$ cat src/rtl/mem_access_unit_pkg.sv
// Shared encodings and helpers for the MEM-stage data-memory access unit.
// Holds access-size codes, the FSM state type and the lane-select constants.
package mem_access_unit_pkg;

    localparam int MEM_WORDS_DEF = 3073;
    localparam int ADDR_HI_DEF   = 13;

    typedef enum logic [1:0] {
        SZ_BYTE = 2'b00,
        SZ_HALF = 2'b01,
        SZ_WORD = 2'b10,
        SZ_RSVD = 2'b11
    } size_e;

    typedef enum logic [2:0] {
        ST_IDLE    = 3'd0,
        ST_ERR     = 3'd1,
        ST_LOAD    = 3'd2,
        ST_WORD_WR = 3'd3,
        ST_RMW_RD  = 3'd4,
        ST_RMW_WR  = 3'd5
    } state_e;

    localparam logic [31:0] BYTE_LANE_MASK = 32'h0000_00FF;

    // Bit offset of byte lane k inside a little-endian word.
    function automatic logic [4:0] lane_shift(input logic [1:0] off);
        return {off, 3'b000};
    endfunction

endpackage

$ cat src/rtl/mem_access_unit_lane.sv
// Combinational lane logic: extracts/extends load data from a word and merges
// sub-word store data into an existing word (little-endian lanes).
module lsu_lane
    import mem_access_unit_pkg::*;
(
    input  logic [31:0] word_i,
    input  logic [31:0] wdata_i,
    input  logic [1:0]  off_i,
    input  size_e       size_i,
    input  logic        signed_i,
    output logic [31:0] rdata_o,
    output logic [31:0] merged_o
);

    logic [31:0] shifted;
    logic [7:0]  byte_v;
    logic [15:0] half_v;
    logic [31:0] byte_mask;
    logic [31:0] byte_ins;

    always_comb begin
        shifted   = word_i >> lane_shift(off_i);
        byte_v    = shifted[7:0];
        half_v    = off_i[1] ? word_i[31:16] : word_i[15:0];
        byte_mask = BYTE_LANE_MASK << lane_shift(off_i);
        byte_ins  = {24'd0, wdata_i[7:0]} << lane_shift(off_i);

        rdata_o  = word_i;
        merged_o = wdata_i;
        case (size_i)
            SZ_BYTE: begin
                rdata_o  = {{24{signed_i & byte_v[7]}}, byte_v};
                merged_o = (word_i & ~byte_mask) | byte_ins;
            end
            SZ_HALF: begin
                rdata_o  = {{16{signed_i & half_v[15]}}, half_v};
                merged_o = off_i[1] ? {wdata_i[15:0], word_i[15:0]}
                                    : {word_i[31:16], wdata_i[15:0]};
            end
            default: ;
        endcase
    end

endmodule

$ cat src/rtl/mem_access_unit.sv
// MEM-stage initiator for the word-wide data memory: accepts one load/store,
// turns sub-word stores into read-modify-write and returns data or an error.
module mem_access_unit
    import mem_access_unit_pkg::*;
#(
    parameter int MEM_WORDS = MEM_WORDS_DEF,
    parameter int ADDR_HI   = ADDR_HI_DEF
) (
    input  logic                 clk,
    input  logic                 reset,
    input  logic                 req_valid,
    output logic                 req_ready,
    input  logic                 req_write,
    input  logic [1:0]           req_size,
    input  logic                 req_signed,
    input  logic [31:0]          req_addr,
    input  logic [31:0]          req_wdata,
    input  logic [31:0]          req_pc,
    output logic                 resp_valid,
    output logic                 resp_err,
    output logic [31:0]          resp_rdata,
    output logic                 mem_we,
    output logic [ADDR_HI-2:0]   mem_addr,
    output logic [31:0]          mem_wdata,
    output logic [31:0]          mem_pc,
    input  logic [31:0]          mem_rdata
);

    localparam logic [31:0] MEM_WORDS_U = MEM_WORDS;

    state_e              state_q;
    logic [ADDR_HI-2:0]  idx_q;
    logic [1:0]          off_q;
    size_e               size_q;
    logic                signed_q;
    logic [31:0]         wdata_q;
    logic [31:0]         pc_q;
    logic                mem_we_q;
    logic [31:0]         mem_wdata_q;
    logic                resp_valid_q;
    logic                resp_err_q;

    size_e               size_d;
    logic [ADDR_HI-2:0]  idx_d;
    logic                err_d;
    state_e              state_d;

    logic [31:0]         lane_rdata;
    logic [31:0]         lane_merged;

    // Request decode: error classification and the state to enter on accept.
    always_comb begin
        size_d = size_e'(req_size);
        idx_d  = req_addr[ADDR_HI:2];
        err_d  = 1'b0;
        case (size_d)
            SZ_HALF: err_d = req_addr[0];
            SZ_WORD: err_d = (req_addr[1:0] != 2'b00);
            SZ_RSVD: err_d = 1'b1;
            default: ;
        endcase
        if (req_addr[31:ADDR_HI+1] != '0) begin
            err_d = 1'b1;
        end
        if (32'(idx_d) >= MEM_WORDS_U) begin
            err_d = 1'b1;
        end

        if (err_d) begin
            state_d = ST_ERR;
        end else if (!req_write) begin
            state_d = ST_LOAD;
        end else if (size_d == SZ_WORD) begin
            state_d = ST_WORD_WR;
        end else begin
            state_d = ST_RMW_RD;
        end
    end

    lsu_lane u_lane (
        .word_i   (mem_rdata),
        .wdata_i  (wdata_q),
        .off_i    (off_q),
        .size_i   (size_q),
        .signed_i (signed_q),
        .rdata_o  (lane_rdata),
        .merged_o (lane_merged)
    );

    always_ff @(posedge clk) begin
        if (!reset) begin
            state_q      <= ST_IDLE;
            idx_q        <= '0;
            off_q        <= '0;
            size_q       <= SZ_BYTE;
            signed_q     <= 1'b0;
            wdata_q      <= '0;
            pc_q         <= '0;
            mem_we_q     <= 1'b0;
            mem_wdata_q  <= '0;
            resp_valid_q <= 1'b0;
            resp_err_q   <= 1'b0;
        end else begin
            mem_we_q     <= 1'b0;
            mem_wdata_q  <= '0;
            resp_valid_q <= 1'b0;
            resp_err_q   <= 1'b0;
            case (state_q)
                ST_IDLE: begin
                    if (req_valid) begin
                        idx_q    <= idx_d;
                        off_q    <= req_addr[1:0];
                        size_q   <= size_d;
                        signed_q <= req_signed;
                        wdata_q  <= req_wdata;
                        pc_q     <= req_pc;
                        state_q  <= state_d;
                        case (state_d)
                            ST_ERR: begin
                                resp_valid_q <= 1'b1;
                                resp_err_q   <= 1'b1;
                            end
                            ST_LOAD: resp_valid_q <= 1'b1;
                            ST_WORD_WR: begin
                                mem_we_q     <= 1'b1;
                                mem_wdata_q  <= req_wdata;
                                resp_valid_q <= 1'b1;
                            end
                            default: ;
                        endcase
                    end
                end
                // Old word is on mem_rdata now; capture the merge for next cycle's write.
                ST_RMW_RD: begin
                    mem_we_q     <= 1'b1;
                    mem_wdata_q  <= lane_merged;
                    resp_valid_q <= 1'b1;
                    state_q      <= ST_RMW_WR;
                end
                default: state_q <= ST_IDLE;
            endcase
        end
    end

    assign req_ready  = (state_q == ST_IDLE);
    assign resp_valid = resp_valid_q;
    assign resp_err   = resp_err_q;
    assign resp_rdata = (state_q == ST_LOAD) ? lane_rdata : '0;
    assign mem_we     = mem_we_q;
    assign mem_wdata  = mem_wdata_q;
    assign mem_addr   = (state_q != ST_IDLE) ? idx_q : '0;
    assign mem_pc     = (state_q != ST_IDLE) ? pc_q  : '0;

endmodule

$ cat config.mk
export PLATFORM = asap7
export DESIGN_NAME = mem_access_unit
export DESIGN_NICKNAME = d
export VERILOG_FILES = /design/src/rtl/mem_access_unit_pkg.sv /design/src/rtl/mem_access_unit_lane.sv /design/src/rtl/mem_access_unit.sv
export SDC_FILE = /design/constraint.sdc
export NUM_CORES = 1
export LEC_CHECK = 0
export ABC_AREA = 1
export BUFFER_PORTS_ARGS = -buffer_cell BUFx2_ASAP7_75t_R
export CORE_MARGIN = 1
export CORE_UTILIZATION = 40
export CORNER = TC
export CTS_CLUSTER_DIAMETER = 5
export DETAILED_ROUTE_END_ITERATION = 6
export PLACE_DENSITY = 0.62
export SETUP_SLACK_MARGIN = 15.0
export SYNTH_ARGS = -nofsm -noshare
export SYNTH_HDL_FRONTEND = slang
export SYNTH_SLANG_ARGS = --single-unit
$ cat constraint.sdc
# times in ps, capacitances in fF
create_clock -name clk -period 291 [get_ports clk]
set_input_delay 29.1 -clock clk [delete_from_list [all_inputs] [get_ports clk]]
set_output_delay 29.1 -clock clk [all_outputs]
set_load 0.5 [all_outputs]
---- Word level (Yosys, flattened, before mapping) ----
Index checks and enable logic that the tools add are counted.
storage, ports and cells
  register bits ........................... 119
  latch bits .............................. 0
  bits in writable memories ............... 0
  memory bits (read-only) ................. 0
  input bits .............................. 135
  output and inout port bits .............. 112
  word-level logic and storage cells ...... 63
  memories ................................ 0
cells by class
  $add $sub $neg .......................... 0
  $mul .................................... 0
  divide/modulo/power cells ............... 0
  magnitude comparators ................... 1
  equality and inequality tests ........... 10
  shift operators ......................... 3
  muxes and demuxes ....................... 25
  bitwise logic cells ..................... 5
  reduce and logical (&&, ||, !) cells .... 8
operators with widths
  cell                                                                 count
  32-bit case mux with 2 select lines                                  3
  32-bit 2-to-1 mux                                                    5
  32-bit AND                                                           1
  32-bit inverter                                                      1
  32-bit OR                                                            1
  8-bit by 5-bit left shift with 32-bit output                         1
  8-bit by 5-bit left shift with 32-bit output (first input constant)  1
  32-bit by 5-bit right shift with 8-bit output                        1
  18-bit nonzero test                                                  1
  16-bit 2-to-1 mux                                                    1
  12-bit greater-or-equal comparator (second input constant)           1
  12-bit 2-to-1 mux                                                    1
  3-bit 2-to-1 mux                                                     4
  3-bit by 2-bit == test with 1-bit output (second input constant)     3
  1-bit 2-to-1 mux                                                     7
  3-bit case mux with 2 select lines                                   1
  2-bit by 1-bit == test with 1-bit output (second input constant)     2
  2-bit == test (second input constant)                                2
  1-bit case mux with 2 select lines                                   2
  3-bit by 1-bit == test with 1-bit output (second input constant)     1
  3-bit == test (second input constant)                                1
  3-bit logical NOT                                                    1
  1-bit case mux with 3 select lines                                   1
  3-bit AND reduction                                                  1
  other kinds (7)                                                      8

---- Longest topological paths before layout ----
Gate-level depths: netlist of the first run.
  word-level depth ........................ 10
  depth in mapped cells ................... 9
  mapped depth without buffers ............ 7

---- Modules after synthesis ----
Synthesis of the first run repeated with hierarchy kept, for this count alone.
unflattened totals
  cell total of the unflattened synthesis .. 914
  area, all modules ....................... 111.624 um2
modules (own cells, without submodules)
  module           instances  cells each  area an instance (um2)  seq. area each (um2)
  mem_access_unit  1          629         81.881                  34.700
  lsu_lane         1          285         29.743                  0.000

---- Least setup slack after synthesis of the first run ----
Ideal clock, no wire load.
  path type ............................... register to output
  start point ............................. register size_q[0]
  end point ............................... output resp_rdata[6]
  arrival ................................. 249.5 ps
  required time ........................... 261.9 ps
  setup slack ............................. 12.4 ps
  cell stages (with the launch flop) ...... 7
  path buffers ............................ 1
  path through ............................ DFFHQNx1 -> NAND2x1 -> NOR2x1 -> BUFx2 -> AO21x1 -> AO21x1 -> AND3x1
on the way
  cells in the longest elaborated chain, start to end .. 3
  elaborated cells on any way between the ends .. 4
  classes of those cells .................. eq/ne (1); mux (2); reduce/logical (1)
ends and longest elaborated chain
  what                                                                                  RTL line                    text
  start: declaration                                                                    mem_access_unit.sv:34       size_e size_q;
  start signal: assignment                                                              mem_access_unit.sv:113      size_q <= size_d;
  2-bit by 1-bit == test with 1-bit output / 2-bit logical NOT (equally long branches)  mem_access_unit_lane.sv:30  case (size_i)
  32-bit case mux with 2 select lines (*)                                               mem_access_unit_lane.sv:30
  32-bit 2-to-1 mux (*)                                                                 mem_access_unit.sv:148      assign resp_rdata = (state_q == ST_LOAD) ? lane_rdata : '0;
  end: declaration                                                                      mem_access_unit.sv:21       output logic [31:0] resp_rdata,
Mark *: on every way between the ends. The rest lies on a longest branch, timed or not.

---- Worst setup path in the final report of the first run ----
  start point ............................. register size_q[1]
  end point ............................... output resp_rdata[3]
Same word-level chain as after synthesis.

==> results_dict.tcl, run 1 <==
set metrics [dict create \
    status "finished, violations left" \
    violations "setup timing" \
    syn_area_per_cell_sq_um 0.122 \
    yosys-top-cells-area "DFFHQNx1 32%, OA21x2 8.9%, NAND2x1 8.0%" \
    synthArstFlopShare_pct 0 \
    synth_fp_nets 1016 \
    wl_m2_microns 1220 \
    ys_seq_elements 119 \
    fp.dieArea_sq_um 339 \
    grt_pass1_wl_microns 4900 \
    multi_input_area_sq_um 68.9 \
    leakage_nw 163 \
    port_buffers 246 \
    wire_per_inst_microns 2.36 \
    root_buffer "BUFx4" \
    synth_xor_area_share_pct 0 \
    synth_top_area_share_pct 32.2 \
    drv_cap 0 \
    fin_skew_ps 5.50 \
    cts_tree "done" \
    syn_to_final_growth_pct 54.8 \
    synth_cells 881 \
    place_area_sq_um 127 \
    synthSimpleGateAreaFrac_pct 23.9 \
    via_per_inst 6.86 \
    cp-start-kind "flip-flop" \
    power_density_mw_per_mm2 9360 \
    wl_microns 3550 \
    gp_congestion 0.615 \
    setup-violations-final 122 \
    dominantRegCellSynth "DFFHQNx1" \
    tightest_slew_ps 156 \
    slew_violations 0 \
    peakVddDrop_v 0.00437 \
    synth.top_cells.by_count "119 x DFFHQNx1, 99 x NAND2x1, 94 x OA21x2" \
    num_io_pins 247 \
    ys_types 26 \
    min_period_ps 354 \
    power_mw 1.56 \
    cts_made_buffers 17 \
    vias 10336 \
    regArea_sq_um 34.7 \
    design.core.area_sq_um 265 \
    htreeDepth 4 \
    layout.nets 1508 \
    hold_class "primary input to flip-flop" \
    clkLatencyLatePin_ps 84 \
    worstPathMaxFanout 14 \
    grt-ovfl-total 0 \
    cp_data_arrival_time_ps 325 \
    max_slew_margin_pct 51.4 \
    dr.pass1.iters 4 \
    fp-row-count 60 \
    end_kind "output pin" \
    dr.first_iter.drc_count 168 \
    globalRoutem4Util_pct 4.93 \
    path_clk_slew_ps 16 \
    fin_area_sq_um 167 \
    ys_warn_count 1 \
    hold_viol 0 \
    dr_wl_m4_microns 426 \
    yosysTopAreaCell "DFFHQNx1" \
    seq_area_frac_synth_pct 32.2 \
    max_freq_mhz 2820 \
    m3WireLength_microns 1780 \
    dp_slack_ps -7.07 \
    path_class "flip-flop to output pin" \
    cp.required_ps 262 \
    rsz0062_at_grt "yes" \
    drc 0 \
    synth_fa_ha_area_share_pct 0 \
    ant_nets 0 \
    dp_hpwl_microns 2230 \
    diodes 0 \
    synth.most_common_cell "DFFHQNx1" \
    fin_util_pct 62.8 \
    grt_use_m2_pct 24.4 \
    synth_area_sq_um 108 \
    grt_busiest_layer "M2" \
    cts_buffer_depth 2 \
    drive_gt1_share_pct 59.1 \
    synth_comb_area_leader "compound AO/OA/AOI/OAI gates" \
    fin_ws_ps -63.3 \
    track_usage_pct 11.2 \
    fill_cells 1383 \
    fp.dieW_microns 18.4 \
    synth-compound-area-share_pct 34.5 \
    grt_start_max_net_pins 82 \
    die_y_microns 18.4 \
    grt_pass1_vias 9327 \
    start_util_pct 40.6 \
    cts_num_sinks 119 \
    fin_crit_sh_pct 122 \
    m3_usage_pct 22.4 \
    fin_tns_setup_ps -2603 \
]
## path summary, 6_finish.rpt
check | from | to | slack (ps) | cells after the start
worst max-delay path | size_q[1]$_SDFFE_PN0P_ | resp_rdata[3] | -63 | 7
worst min-delay path | req_wdata[9] | wdata_q[9]$_SDFFE_PN0P_ | 3 | 4
worst max register to register | state_q[0]$_SDFFE_PN0P_ | mem_wdata[29]$_SDFF_PN0_ | -8 | 10
worst min register to register | wdata_q[28]$_SDFFE_PN0P_ | wdata_q[28]$_SDFFE_PN0P_ | 68 | 2
## state kept, by name, indices dropped and copies added, names as in the netlist
| signal | cells |
|---|---|
| wdata_q | 32 |
| resp_valid | 1 |
| pc_q | 32 |
| mem_wdata | 32 |
| signed_q | 1 |
| idx_q | 12 |
| state_q | 3 |
| resp_err | 1 |
| mem_we | 1 |
| off_q | 2 |
| size_q | 2 |
## metrics by stage
| stage | hold slack (ps) | std cells |
|---|---|---|
| floorplan | 39.6 | 881 |
| global placement | 58.3 | 1209 |
| detailed placement | 59.6 | 1209 |
| CTS | 0.0788 | 1438 |
| global route | -0.726 | 1506 |
| finish | 2.66 | 1506 |
## final cells by class
| cell class | count | area share [%] |
|---|---|---|
| Clock buffer | 24 | 3.00 |
| Clock inverter | 8 | 0.385 |
| Inverter | 91 | 2.49 |
| Multi-Input combinational cell | 596 | 41.4 |
| Sequential cell | 119 | 20.8 |
| Tap cell | 120 | 2.10 |
| Timing Repair Buffer | 547 | 29.7 |
| Timing Repair inverter | 1 | 0.0700 |
## critical path: stages (launching register included)
cell	delay (ps)
DFFHQNx1	57
BUFx3	26
NAND2x1	26
INVx2	22
BUFx6f	27
AO32x1	35
OA21x2	24
BUFx2	19
## cells in the final DEF (no fill, tap or decap), types with 2 or more instances in the layout
master	count
BUFx6f	39
AND3x1	8
AO21x1	61
INVx5	2
AOI22x1	28
OA21x2	94
NOR2x2	34
BUFx10	20
BUFx2	380
BUFx24	2
INVx2	4
BUFx3	99
OA211x2	44
INVx1	86
NAND2x1	88
OR3x1	4
BUFx4	4
INVx3	6
BUFx16f	3
AND2x2	19
DFFHQNx1	119
NAND2x2	12
NAND3x1	12
OAI21x1	15
NOR2x1	52
BUFx12f	23
AO22x1	19
AOI21x1	62
AO32x1	11
NAND3x2	25
## power breakdown
part / leakage, nW / switching (mW) / internal [mW]
combinational: 128 / 0.200 / 0.221
clock: 8.24 / 0.224 / 0.369
sequential: 26.7 / 0.0264 / 0.518
## layer usage
metal,part of all wire [%],vias up
M4,12,138
M2,34,5498
M6,0,2
M5,3.6,2
M7,0.056,-
M3,50,739
M1,-,3957
## kinds of logic (layout without fill, tap and decap cells)
kind of cell	Yosys count	in the layout
flops	119	119
simple gates	260	260
buf+inv	166	671
compound gates	336	336
## repair_timing
action,CTS,global route
gates cloned,5,25
setup endpoints to repair,84,180
endpoints found under the hold margin,117,16
setup buffers,18,28
resized for setup,104,157
hold buffers,175,16
pin swaps,10,43
Note: power is estimated with default switching activity, not from simulation.
==> run 2, diff against run 1 <==
Settings changed: SETUP_SLACK_MARGIN 15.0 to 5.0.
==> results_dict.tcl, run 2 (synthesized netlist as in run 1, its figures left out) <==
set metrics [dict create \
    layout_commonest_cell "BUFx2" \
    power_density_mw_per_mm2 9570 \
    fin_skew_ps 5.25 \
    leakage_nw 153 \
    die_y_microns 18.4 \
    critPathBufInv 3 \
    pwr-share-seq_pct 35.9 \
    fp.dieW_microns 18.4 \
    track_usage_pct 11.1 \
    end_kind "output pin" \
    grt_pass1_wl_microns 4820 \
    cts_num_sinks 119 \
    drv_cap 0 \
    hold_class "primary input to flip-flop" \
    grt-ovfl-total 0 \
    cp_data_arrival_time_ps 324 \
    gp_congestion 0.615 \
    dr_wl_m4_microns 363 \
    final_cell_mix "370 x BUFx2, 119 x DFFHQNx1, 109 x BUFx3, 98 x NAND2x1, 94 x OA21x2" \
    setup-violations-final 125 \
    fp-row-count 60 \
    ant_nets 0 \
    slew_violations 0 \
    dp_hpwl_microns 2230 \
    cts_tree "done" \
    grt_pass1_vias 9255 \
    clockPowerShare_pct 39.1 \
    max_slew_margin_pct 58.8 \
    diodes 0 \
    critical_path.cell_chain "BUFx6f, AND3x1, AO21x1, OAI21x1, AO21x2, BUFx6f, AOI21x1, BUFx3" \
    drc 0 \
    dp_slack_ps -7.07 \
    power_mw 1.51 \
    fin_cells 1474 \
    syn_to_final_growth_pct 46.7 \
    fin_crit_sh_pct 121 \
    comb_power_share_pct 25.0 \
    cp.required_ps 262 \
    design.core.area_sq_um 265 \
    wl_m2_microns 1170 \
    fin_area_sq_um 158 \
    path_clk_slew_ps 14 \
    peakVddDrop_v 0.00443 \
    status "finished, violations left" \
    layout.nets 1476 \
    grt_start_max_net_pins 82 \
    p_int_mw 1.08 \
    htreeDepth 4 \
    m3WireLength_microns 1610 \
    clkLatencyLatePin_ps 84 \
    fin_util_pct 59.6 \
    root_buffer "BUFx4" \
    cp-start-kind "flip-flop" \
    via_per_inst 6.79 \
    p_switching_mw 0.431 \
    swShare_pct 28.5 \
    tightest_slew_ps 132 \
    critPathSlowestCell "DFFHQNx1" \
    dr.first_iter.drc_count 210 \
    cpMostUsedCell "BUFx6f" \
    dp_cells 1209 \
    cts_buffer_depth 2 \
    fin_ws_ps -61.8 \
    start_util_pct 40.6 \
    wl_microns 3280 \
    fp.dieArea_sq_um 339 \
    critPathTopFamily "compound AO/OA/AOI/OAI gates" \
    critPathMaxStageDelay_ps 64 \
    worstPathMaxFanout 6 \
    hold_viol 0 \
    wire_per_inst_microns 2.22 \
    dr.pass1.iters 4 \
    place_area_sq_um 127 \
    rsz0062_at_grt "yes" \
    fill_cells 1446 \
    max_freq_mhz 2830 \
    drive_gt1_share_pct 56.5 \
    port_buffers 246 \
    cts_made_buffers 17 \
    violations "setup timing" \
    num_io_pins 247 \
    whs_ps 3.45 \
    fin_tns_setup_ps -2872 \
    min_period_ps 353 \
    vias 10005 \
    path_class "flip-flop to output pin" \
]
[run 2: cell count changes in the layout (fill, tap and decap cells not counted), sizes merged]
cell / delta
BUF: -31
INV: -1
[run 2: repair_timing]
item	in CTS	in global routing
setup buffers	16	17
endpoints found under the hold margin	117	18
endpoints found under the setup margin	84	86
gates resized for setup	57	131
hold buffers	176	18
pin swaps	10	9
gates cloned	2	7
[run 2: per-layer routing]
metal | share of wire (%) | up-vias | track usage [%]
M7 | 0 | - | 0
M6 | 0 | 0 | 0
M5 | 3.8 | 0 | 3.35
M4 | 11 | 126 | 5.03
M3 | 49 | 612 | 21.7
M2 | 36 | 5362 | 24.1
M1 | - | 3905 | -
[run 2: final timing paths]
check / start / to / slack [ps] / depth (start not counted)
worst max-delay path: off_q[1]$_SDFFE_PN0P_ / resp_rdata[29] / -62 / 8
worst min-delay path: mem_rdata[29] / mem_wdata[29]$_SDFF_PN0_ / 3 / 4
worst max register to register: state_q[2]$_SDFFE_PN0P_ / pc_q[31]$_SDFFE_PN0P_ / -22 / 8
worst min register to register: wdata_q[31]$_SDFFE_PN0P_ / wdata_q[31]$_SDFFE_PN0P_ / 68 / 2
[run 2: worst min-delay path: cells and delay by family]
| kind | cells | cell delay, ps |
|---|---|---|
| buf+inv | 1 | 19 |
| compound gates | 2 | 36 |
| simple gates | 1 | 13 |
[run 2: layout make-up]
cell class	instances	area, sq um	area share [%]
clock buffers	24	5.00	3.17
clock inverters	8	0.642	0.406
inverters	91	4.08	2.59
multi-input cells	596	66.4	42.1
repair buffers	516	43.6	27.6
well taps	120	3.50	2.22
flip-flops and latches	119	34.7	22.0
[run 2: power by group through the flow]
stage	Clock (mW)	Combinational, mW	Sequential [mW]
final	0.591	0.377	0.543
after CTS	0.596	0.344	0.539
after global placement	0	0.292	0.553
after global routing	0.612	0.394	0.544
after detailed placement	0	0.293	0.553
after floorplan	0	0.219	0.550
